**config.mk**
```make
export PLATFORM = ihp-sg13g2
export DESIGN_NAME = hanoi_move_sequencer
export DESIGN_NICKNAME = d
export VERILOG_FILES = /design/src/rtl/hanoi_move_sequencer.sv
export SDC_FILE = /design/constraint.sdc
export NUM_CORES = 1
export LEC_CHECK = 0
export BUFFER_PORTS_ARGS = -buffer_cell sg13g2_buf_4
export CORE_AREA = 22 22 85 88
export CTS_CLUSTER_SIZE = 8
export DETAILED_ROUTE_END_ITERATION = 12
export DIE_AREA = 0 0 107 110
export GPL_ROUTABILITY_DRIVEN = 0
export SYNTH_ARGS = -nofsm -noshare
export SYNTH_HDL_FRONTEND = slang
export SYNTH_SLANG_ARGS = --single-unit
```
**constraint.sdc**
```tcl
create_clock -name clk -period 0.9 [get_ports clk]
set_input_delay 0.09 -clock clk [delete_from_list [all_inputs] [get_ports clk]]
set_output_delay 0.09 -clock clk [all_outputs]
set_load 0.005 [all_outputs]
```
**src/rtl/hanoi_move_sequencer.sv**
```systemverilog
// Purpose: emits the optimal Tower-of-Hanoi move list (2^S-1 moves, SRC -> DST) as fr/to peg pairs.
// Latency: first move is presented 1 cycle after start; then up to 1 move per cycle.
// Backpressure: fr/to/mv_idx are held while mv_valid=1 and mv_ready=0; done pulses after the last handshake.
module hanoi_move_sequencer #(
    parameter int S   = 3,
    parameter int SRC = 0,
    parameter int DST = 2
) (
    input  logic         clk,
    input  logic         rst,
    input  logic         start,
    input  logic         abort,
    input  logic         mv_ready,
    output logic         mv_valid,
    output logic [1:0]   fr,
    output logic [1:0]   to,
    output logic [S-1:0] mv_idx,
    output logic         busy,
    output logic         done
);

    if (SRC == DST) begin : g_bad_pegs
        $error("hanoi_move_sequencer: SRC and DST must name different pegs");
    end
    if (S < 1 || S > 8) begin : g_bad_size
        $error("hanoi_move_sequencer: S must be in 1..8");
    end
    if (SRC < 0 || SRC > 2 || DST < 0 || DST > 2) begin : g_bad_peg_range
        $error("hanoi_move_sequencer: SRC and DST must be in 0..2");
    end

    typedef enum logic [1:0] {
        ST_IDLE = 2'd0,
        ST_RUN  = 2'd1,
        ST_DONE = 2'd2
    } state_t;

    localparam logic [1:0]   PEG_SRC = 2'(SRC);
    localparam logic [1:0]   PEG_DST = 2'(DST);
    localparam logic [1:0]   PEG_AUX = 2'(3 - SRC - DST);
    // Move arithmetic is one bit wider than k so (k | (k-1)) + 1 never overflows.
    localparam logic [S:0]   X_ONE   = (S+1)'(1);
    localparam logic [S:0]   X_THREE = (S+1)'(3);
    localparam logic [S-1:0] K_ONE   = S'(1);
    localparam logic [S-1:0] K_LAST  = '1;

    // Canonical peg (0=source, 1=aux, 2=destination) to physical peg number.
    function automatic logic [1:0] map_peg(input logic [1:0] c);
        logic [1:0] p;
        case (c)
            2'd0:    p = PEG_SRC;
            2'd1:    p = PEG_AUX;
            default: p = PEG_DST;
        endcase
        return p;
    endfunction

    // The closed form lands on canonical peg 2 only for odd S; even S swaps 1 and 2.
    function automatic logic [1:0] orient(input logic [1:0] c);
        logic [1:0] r;
        r = c;
        if ((S % 2) == 0) begin
            if (c == 2'd1)
                r = 2'd2;
            else if (c == 2'd2)
                r = 2'd1;
        end
        return r;
    endfunction

    // Physical {fr, to} for 1-based move number k.
    function automatic logic [3:0] move_of(input logic [S-1:0] k);
        logic [S:0] kx;
        logic [S:0] km1;
        logic [S:0] a;
        logic [S:0] b;
        logic [1:0] cf;
        logic [1:0] ct;
        kx  = {1'b0, k};
        km1 = kx - X_ONE;
        a   = kx & km1;
        b   = (kx | km1) + X_ONE;
        cf  = orient(2'(a % X_THREE));
        ct  = orient(2'(b % X_THREE));
        return {map_peg(cf), map_peg(ct)};
    endfunction

    state_t       state_q, state_d;
    logic [S-1:0] k_q, k_d;
    logic         mv_valid_q, mv_valid_d;
    logic [1:0]   fr_q, fr_d;
    logic [1:0]   to_q, to_d;
    logic [S-1:0] idx_q, idx_d;
    logic         busy_q, busy_d;
    logic         done_q, done_d;

    logic [S-1:0] k_inc;
    logic [3:0]   mv_first;
    logic [3:0]   mv_next;

    // k_inc wraps only when k is the last move, where mv_next is not used.
    assign k_inc    = k_q + K_ONE;
    assign mv_first = move_of(K_ONE);
    assign mv_next  = move_of(k_inc);

    // Next-state and registered-output computation; abort wins over a same-cycle handshake.
    always_comb begin
        state_d    = state_q;
        k_d        = k_q;
        mv_valid_d = mv_valid_q;
        fr_d       = fr_q;
        to_d       = to_q;
        idx_d      = idx_q;
        busy_d     = busy_q;
        done_d     = 1'b0;
        case (state_q)
            ST_IDLE: begin
                if (start) begin
                    state_d    = ST_RUN;
                    k_d        = K_ONE;
                    mv_valid_d = 1'b1;
                    busy_d     = 1'b1;
                    fr_d       = mv_first[3:2];
                    to_d       = mv_first[1:0];
                    idx_d      = K_ONE;
                end
            end
            ST_RUN: begin
                if (abort) begin
                    state_d    = ST_IDLE;
                    k_d        = K_ONE;
                    mv_valid_d = 1'b0;
                    busy_d     = 1'b0;
                end else if (mv_valid_q && mv_ready) begin
                    if (k_q == K_LAST) begin
                        state_d    = ST_DONE;
                        mv_valid_d = 1'b0;
                        busy_d     = 1'b0;
                        done_d     = 1'b1;
                    end else begin
                        k_d   = k_inc;
                        fr_d  = mv_next[3:2];
                        to_d  = mv_next[1:0];
                        idx_d = k_inc;
                    end
                end
            end
            ST_DONE: begin
                state_d = ST_IDLE;
                k_d     = K_ONE;
            end
            default: begin
                state_d    = ST_IDLE;
                k_d        = K_ONE;
                mv_valid_d = 1'b0;
                busy_d     = 1'b0;
            end
        endcase
    end

    // State and output registers with asynchronous active-low reset.
    always_ff @(posedge clk or negedge rst) begin
        if (!rst) begin
            state_q    <= ST_IDLE;
            k_q        <= K_ONE;
            mv_valid_q <= 1'b0;
            fr_q       <= 2'd0;
            to_q       <= 2'd0;
            idx_q      <= '0;
            busy_q     <= 1'b0;
            done_q     <= 1'b0;
        end else begin
            state_q    <= state_d;
            k_q        <= k_d;
            mv_valid_q <= mv_valid_d;
            fr_q       <= fr_d;
            to_q       <= to_d;
            idx_q      <= idx_d;
            busy_q     <= busy_d;
            done_q     <= done_d;
        end
    end

    assign mv_valid = mv_valid_q;
    assign fr       = fr_q;
    assign to       = to_q;
    assign mv_idx   = idx_q;
    assign busy     = busy_q;
    assign done     = done_q;

endmodule
```
==> results of run 1 <==
==> logic make-up (layout without fill, tap and decap cells) <==
logic type             after synthesis  count (layout)
AO/OA/AOI/OAI                       17              17
XOR/XNOR                             3               3
buffers and inverters                7              40
flip-flops                          14              14
AND/OR/NAND/NOR                     35              35
==> cell usage after synthesis, drive strengths merged <==
master  number
xor2         1
o21ai        4
xnor2        2
nand2b       2
nand2        5
dfrbpq      14
nand4        1
a22oi        2
nand3b       1
and2         4
nor2         5
nand3        1
nor2b        6
a21o         6
buf          1
inv          6
nor3         8
and3         2
a21oi        5
==> metrics by stage <==
stage | TNS [ns] | total power (W) | cells | hold WS [ns] | setup WS [ns]
4_1_cts | -0.02517 | 0.002135 | 107 | 0.1221 | -0.005983
3_5_place_dp | -0.01044 | 0.001920 | 102 | 0.2915 | -0.01044
2_1_floorplan | -0.1522 | 0.001567 | 76 | 0.1870 | -0.03043
5_1_grt | -0.4568 | 0.002309 | 109 | 0.1125 | -0.07803
3_3_place_gp | 0 | 0.001903 | 102 | 0.2811 | 0.007962
6_report | -0.05651 | 0.002168 | 109 | 0.1260 | -0.01295
==> worst max-delay path: cells and delay by family (launching register included) <==
| kind | cells | cell delay (ns) |
|---|---|---|
| flops | 1 | 0.20 |
| compound gates | 2 | 0.20 |
| simple gates | 2 | 0.29 |
| buf+inv | 1 | 0.13 |
==> timing repair <==
item                                    CTS  global route
endpoints found under the setup margin    6            13
pin swaps                                 2             4
resized for setup                         3            10
setup buffers                             1             2
==> routing by layer <==
metal	part of all wire, %	track usage (%)	vias up	wire length, um
Metal3	47	4.777	8	1132
Metal4	1.9	0	0	46
Metal1	-	-	334	-
Metal2	51	7.271	279	1227
Metal5	0	0	-	0
==> state kept, by name (all words and copies together) (netlist names) <==
name     count
mv_idx       3
busy         1
state_q      2
done         1
k_q          3
to           2
fr           2
==> final cells by class <==
class,count,area [um2]
clock buffers,4,34.47
fillers,265,2370
inverters,6,32.66
multi-input cells,55,578.8
flip-flops and latches,14,694.9
repair buffers,30,330.2
==> path summary, 6_finish.rpt <==
check / start / to / slack, ns / depth (start not counted)
worst max-delay path: k_q[0] / mv_idx[2] / -0.01 / 5
worst min-delay path: rst / to[0] / 0.13 / 1
worst max register to register: k_q[0] / mv_idx[2] / -0.01 / 5
worst min register to register: mv_idx[0] / mv_idx[0] / 0.30 / 2
max in group asynchronous: rst / done / 0.59 / 2
min in group clk: start / state_q[0] / 0.13 / 3
==> power breakdown <==
group | internal (W) | switching [W]
registers | 0.00111 | 0.0000633
clock network | 0.0000794 | 0.000122
logic | 0.000427 | 0.000365
total | 0.00162 | 0.000550
==> reports/results.txt, run 1 <==
The data required time of the critical path was 0.97 ns; the die extent in y was 110 um. The synthesized design contains 14 register bits. Among all stages on the critical path, the largest delay is contributed by sg13g2_dfrbpq_2. Yosys attributes the largest share of cell area to sg13g2_dfrbpq_1 (54%), sg13g2_a21o_1 (6.0%), sg13g2_nor3_1 (5.8%).

By area, the combinational part of the netlist is dominated by simple AND/OR/NAND/NOR gates. The core region is 0.004041 mm2. For this run, design rule violations remaining after detail routing come to 0. The share of the Yosys chip area taken by registers is 54.39%. Clock tree synthesis selected as its root buffer the cell sg13g2_buf_2. Setup violations remaining at the end of the flow were counted as 5.

The type of element capturing the critical path is a register. The final reports fail on setup timing. The total wire length is 2.407 mm. CTS saw 14 sinks. In this run, CTS created clock tree buffers numbering 3.

For the worst setup path, the data arrival time is 0.99 ns. The number of buffers added on ports was 14. The number of antenna-violating nets in the routed design is 0.

The worst setup path is launched from a register. After clock tree synthesis, the flow added hold-fix buffers numbering 0. The share of synthesized area in the top cell type comes to 54.39%.

At the pin with the least slew margin, the transition time is 0.1460 ns. After routing the design area is 0.001671 mm2. The run finished, with violations left. The distinct cell type count after synthesis is 19. The signal on the critical path passes through nand3b_1, and3_1, o21ai_1, buf_2, a21o_1.

Dividing total power by cell area gives a power density of 1298 mW/mm2. The aggregate global routing overflow is 0, and the worst-case vdd ir drop is 5720 uV. The synthesized-area fraction occupied by xor and xnor cells is 3.453%, and the initial core utilization is 31.21%.

The number of buffers on the longest clock path was 2; the hold violation count in the final report was 0. The placed instances occupy a cell area of 0.001564 mm2. In the final design database the tool counted 115 nets. The layout cell share with drive strength beyond 1 was 33.94%.

The type of the tightest min-delay check is primary input to async pin. Each instance of the synthesized netlist takes up on average 16.59 um2. The average wire per cell in the routed design works out to 22.08 um. By startpoint and endpoint, the worst setup path is classified as register to register.

Clock-pin slew was measured on the worst setup and hold paths at 0.08 ns. The logs give 0 for the number of inserted diodes and 76 for the gate count after technology mapping. Setup repair after global routing could not meet its margin everywhere. The number of global-route vias before repair was 649; the final clock period utilization by the worst path was 101.4%.

During tapcell insertion the tool placed 0 well taps. The tools report the largest net degree at the start of global routing as 9. Leaving out fill and tap cells, the most frequent cells in the layout are sg13g2_buf_4 (14), sg13g2_buf_1 (11), sg13g2_buf_2 (9), sg13g2_dfrbpq_1 (9), sg13g2_inv_1 (6). The via count normalized by instance count works out to 5.697. First-pass iteration count of the detailed router: 4. TritonCTS built the clock tree. The clock period minus worst slack was 0.9129 ns; the delay of the slowest cell on the worst path was 0.20 ns.

The initial antenna violation count was 0. Measured against the total synthesized area, the mux share comes to 0%. Once layout is complete, the utilization of the core stands at 41.36%. The growth of design area from synthesis to finish is 32.52%, and the chip width is 107 um. The biggest area contributor in the post-synthesis netlist is sg13g2_dfrbpq_1. The simple-gate portion of the synthesized area was 24.75%; the final count of pins violating max slew was 0. Summing the areas of all compound-gate instances in the mapped netlist gives 14.24% of the synthesized area. The max-capacitance violation count is 0, and the number of warnings issued by yosys is 1.

The run gives 0.001261 mm2 as the synthesized cell area. Along the worst path, the maximum fanout reaches 7. During I/O placement, the number of pins put on the boundary was 15. The CTS H-tree depth is 1, and the number of nets produced by synthesis is 81. The setup skew after layout was 0.009365 ns; the number of DRC markers after the initial detailed-route iteration was 51. Based on the critical path, the design can be clocked at up to 1.095 GHz. Source-to-sink clock delay at the later pin of the worst-skew pair: 0.18 ns.

For the worst relative slew slack, the log shows 94.18%. Leaving out fill and tap cells, the most frequent cell in the layout is sg13g2_buf_4. The floorplan has 17 rows. Across every metal layer, demand over resource in global routing totals 2.947%. The number of max-fanout violations in the final report was 0.

The number of vias in the routed layout was 621. Summed over all nets, the half-perimeter wirelength after detailed placement is 1.909 mm. For the final worst setup slack, the log shows -0.01295 ns. The leakage power figure came out at 154.8 nW. The first-pass GRT wire length is 3.823 mm, and the area of the die is 0.01177 mm2.
(Power assumes the default switching activity.)
==> inputs of run 2 (changes only) <==
--- a/config.mk
+++ b/config.mk
@@ -7,10 +7,12 @@
 export LEC_CHECK = 0
 export BUFFER_PORTS_ARGS = -buffer_cell sg13g2_buf_4
 export CORE_AREA = 22 22 85 88
-export CTS_CLUSTER_SIZE = 8
+export CTS_CLUSTER_SIZE = 7
 export DETAILED_ROUTE_END_ITERATION = 12
 export DIE_AREA = 0 0 107 110
 export GPL_ROUTABILITY_DRIVEN = 0
+export GPL_TIMING_DRIVEN = 0
+export SKIP_LAST_GASP = 1
 export SYNTH_ARGS = -nofsm -noshare
 export SYNTH_HDL_FRONTEND = slang
 export SYNTH_SLANG_ARGS = --single-unit
==> reports/results.txt, run 2 (synthesized netlist as in run 1, its figures left out) <==
The run finished, with violations left. The final reports fail on setup timing. The run gives 6981 uV (+22%) as the worst-case vdd ir drop. Clock-pin slew of the registers on the worst-case setup and hold paths: 0.08 ns (about the same). The logs give 0.99 ns (about the same) for the critical path arrival and 0.96 ns (about the same) for the data required time of the critical path. Leaving out fill and tap cells, the most frequent cells in the layout are sg13g2_buf_4 (16), sg13g2_buf_1 (12), sg13g2_dfrbpq_1 (9).

Reg-to-reg startpoint: k_q[0]. For the number of global-route vias before repair, the log shows 644 (-0.77%). The run gives 92 (-9.8%) as the cell count after placement. The die extent in y was 110 um (unchanged). The number of setup violations in the final report was 5 (unchanged); the top-level I/O count was 15 (unchanged). The transition time at the pin with the least slew margin works out to 0.2244 ns (+0.07850 ns).

Setup repair after global routing could not meet its margin everywhere. Depth of the worst register-to-register path: 5 (unchanged). For the first-pass iteration count of the detailed router, the log shows 4 (unchanged). For the first-pass GRT wire length, the log shows 3.578 mm (-6.4%). In this run the critical register-to-register path is captured at mv_idx[1].

STA classifies the critical path startpoint as a register. The final clock period utilization by the worst path was 102.9% (+1.5 points); the number of DRC violations after detailed routing was 0 (unchanged). The aggregate global routing overflow was 0 (unchanged); the initial antenna violation count was 0 (unchanged). The worst reg-to-reg setup slack is -0.03 ns (about the same), and the area of the die is 0.01177 mm2 (unchanged). The site row count was 17 (unchanged); the initial core utilization was 31.21% (unchanged). The number of nets in the finished design is 112 (-2.6%), and the number of buffers added on ports is 14 (unchanged). For the max-capacitance violation count, the log shows 0 (unchanged). The hold violation count in the final report was 0 (unchanged); the number of antenna-violating nets in the routed design was 0 (unchanged). The maximum fanout encountered on the critical timing path works out to 7 (unchanged). For the clock net sink count, the log shows 14 (unchanged). The tools report the number of max-fanout violations in the final report as 0 (unchanged). The chip width came out at 107 um (unchanged). The tools report the final worst setup slack as -0.02630 ns (-0.01335 ns). Leaving out fill and tap cells, the most frequent cell in the layout is sg13g2_buf_4. Largest net degree at the start of global routing: 9 (unchanged). The count of inserted tapcells was 0 (unchanged).

The average wire per cell in the routed design came out at 21.71 um (-1.7%). Following the worst setup path forward leads to its endpoint at mv_idx[1]. The tools report the CTS H-tree depth as 1 (unchanged).

The total wire length was 2.301 mm (-4.4%). STA classifies the critical path endpoint as a register. TritonCTS built the clock tree. The logs give 3 (unchanged) for the total CTS buffers and 2.768% (-0.18 points) for the combined global-route utilization of all metal layers. The layout cell share with drive strength beyond 1 was 30.19% (-3.8 points); the utilization of the core after routing was 40.73% (-0.63 points). Clock period minus worst slack: 0.9263 ns (+0.01335 ns). For the setup skew after layout, the log shows 0.008493 ns (-0.0008720 ns).

The final count of pins violating max slew was 0 (unchanged). The growth of design area from synthesis to finish is 30.50%. The tools report the number of non-filler instances in the completed layout as 106 (-2.8%).

The run gives 91.05% (-3.1 points) as the worst relative slew slack. The number of inserted diodes was 0 (unchanged). The leakage power figure is 155.6 nW (+0.50%), and the half-perimeter wire length of the detailed placement result is 1.745 mm (-8.6%). The logs give 2 (unchanged) for the number of buffers on the longest clock path and 268 (+1.1%) for the filler cell count. The maximum clock frequency was 1.080 GHz (-1.4%); the number of DRC markers after the initial detailed-route iteration was 32 (-37%).

The source-to-sink clock delay at the later pin of the worst-skew pair came out at 0.18 ns (about the same). The area of the core region is 0.004041 mm2 (unchanged), and the power per unit of standard cell area is 1304 mW/mm2 (+0.48%). Root buffer cell: sg13g2_buf_2. The via count normalized by instance count came out at 5.811 (+2.0%).

The critical path in this run is classified as register to register. In this run the worst setup path begins at k_q[0]. Number of vias in the routed layout: 616 (-0.81%). The min-delay analysis places its worst path in the category primary input to register.
run 2: per-layer routing:
layer	vias up	wire (um)	global-route usage (%)
Metal4	0	15	0
Metal5	-	0	0
Metal2	278	1133	6.127
Metal1	330	-	-
Metal3	8	1152	5.032
run 2: worst min path at each step:
stage | start | end | slack, ns | depth (start not counted)
floorplan | rst | busy | 0.19 | 0
global placement | to[1] | to[1] | 0.28 | 2
detailed placement | to[1] | to[1] | 0.28 | 2
CTS | start | busy | 0.12 | 3
global route | start | busy | 0.11 | 3
finish | start | busy | 0.13 | 3
run 2: stage by stage:
stage	total power, W	TNS (ns)	setup WS [ns]	hold slack (ns)	area [um2]
after floorplan	0.001567	-0.1522	-0.03043	0.1870	1266
after global placement	0.001833	-1.633	-0.2293	0.2788	1470
after detailed placement	0.001857	-1.718	-0.2389	0.2817	1484
after CTS	0.002105	-0.08725	-0.02714	0.1213	1588
after global routing	0.002271	-0.5050	-0.09224	0.1116	1646
final	0.002146	-0.07466	-0.02630	0.1334	1646
run 2: cell type report:
cell class	instances	area (um2)	area share, %
repair buffers	26	304.8	18.52
plain buffers	1	7.258	0.4410
clock buffers	4	34.47	2.095
inverters	6	32.66	1.985
flip-flops and latches	14	694.9	42.23
multi-input cells	55	571.5	34.73
run 2: timing repair:
| item | 4_1_cts | 5_1_grt |
|---|---|---|
| cloned | 0 | 0 |
| hold buffers | 0 | 0 |
| endpoints found under the setup margin | 12 | 13 |
| setup buffers | 7 | 3 |
| pin swaps | 3 | 4 |
| resized for setup | 4 | 7 |
run 2: worst max-delay path, stage by stage (launching register included):
cell and delay [ns]:
sg13g2_dfrbpq_2 0.20, sg13g2_nand3b_1 0.17, sg13g2_and3_1 0.12, sg13g2_o21ai_1 0.09, sg13g2_buf_4 0.13, sg13g2_a21o_1 0.11
run 2: report_power, final:
part,internal [W],switching [W]
Sequential,0.00111,0.0000860
Combinational,0.000413,0.000337
Clock,0.0000793,0.000117
Total,0.00161,0.000540
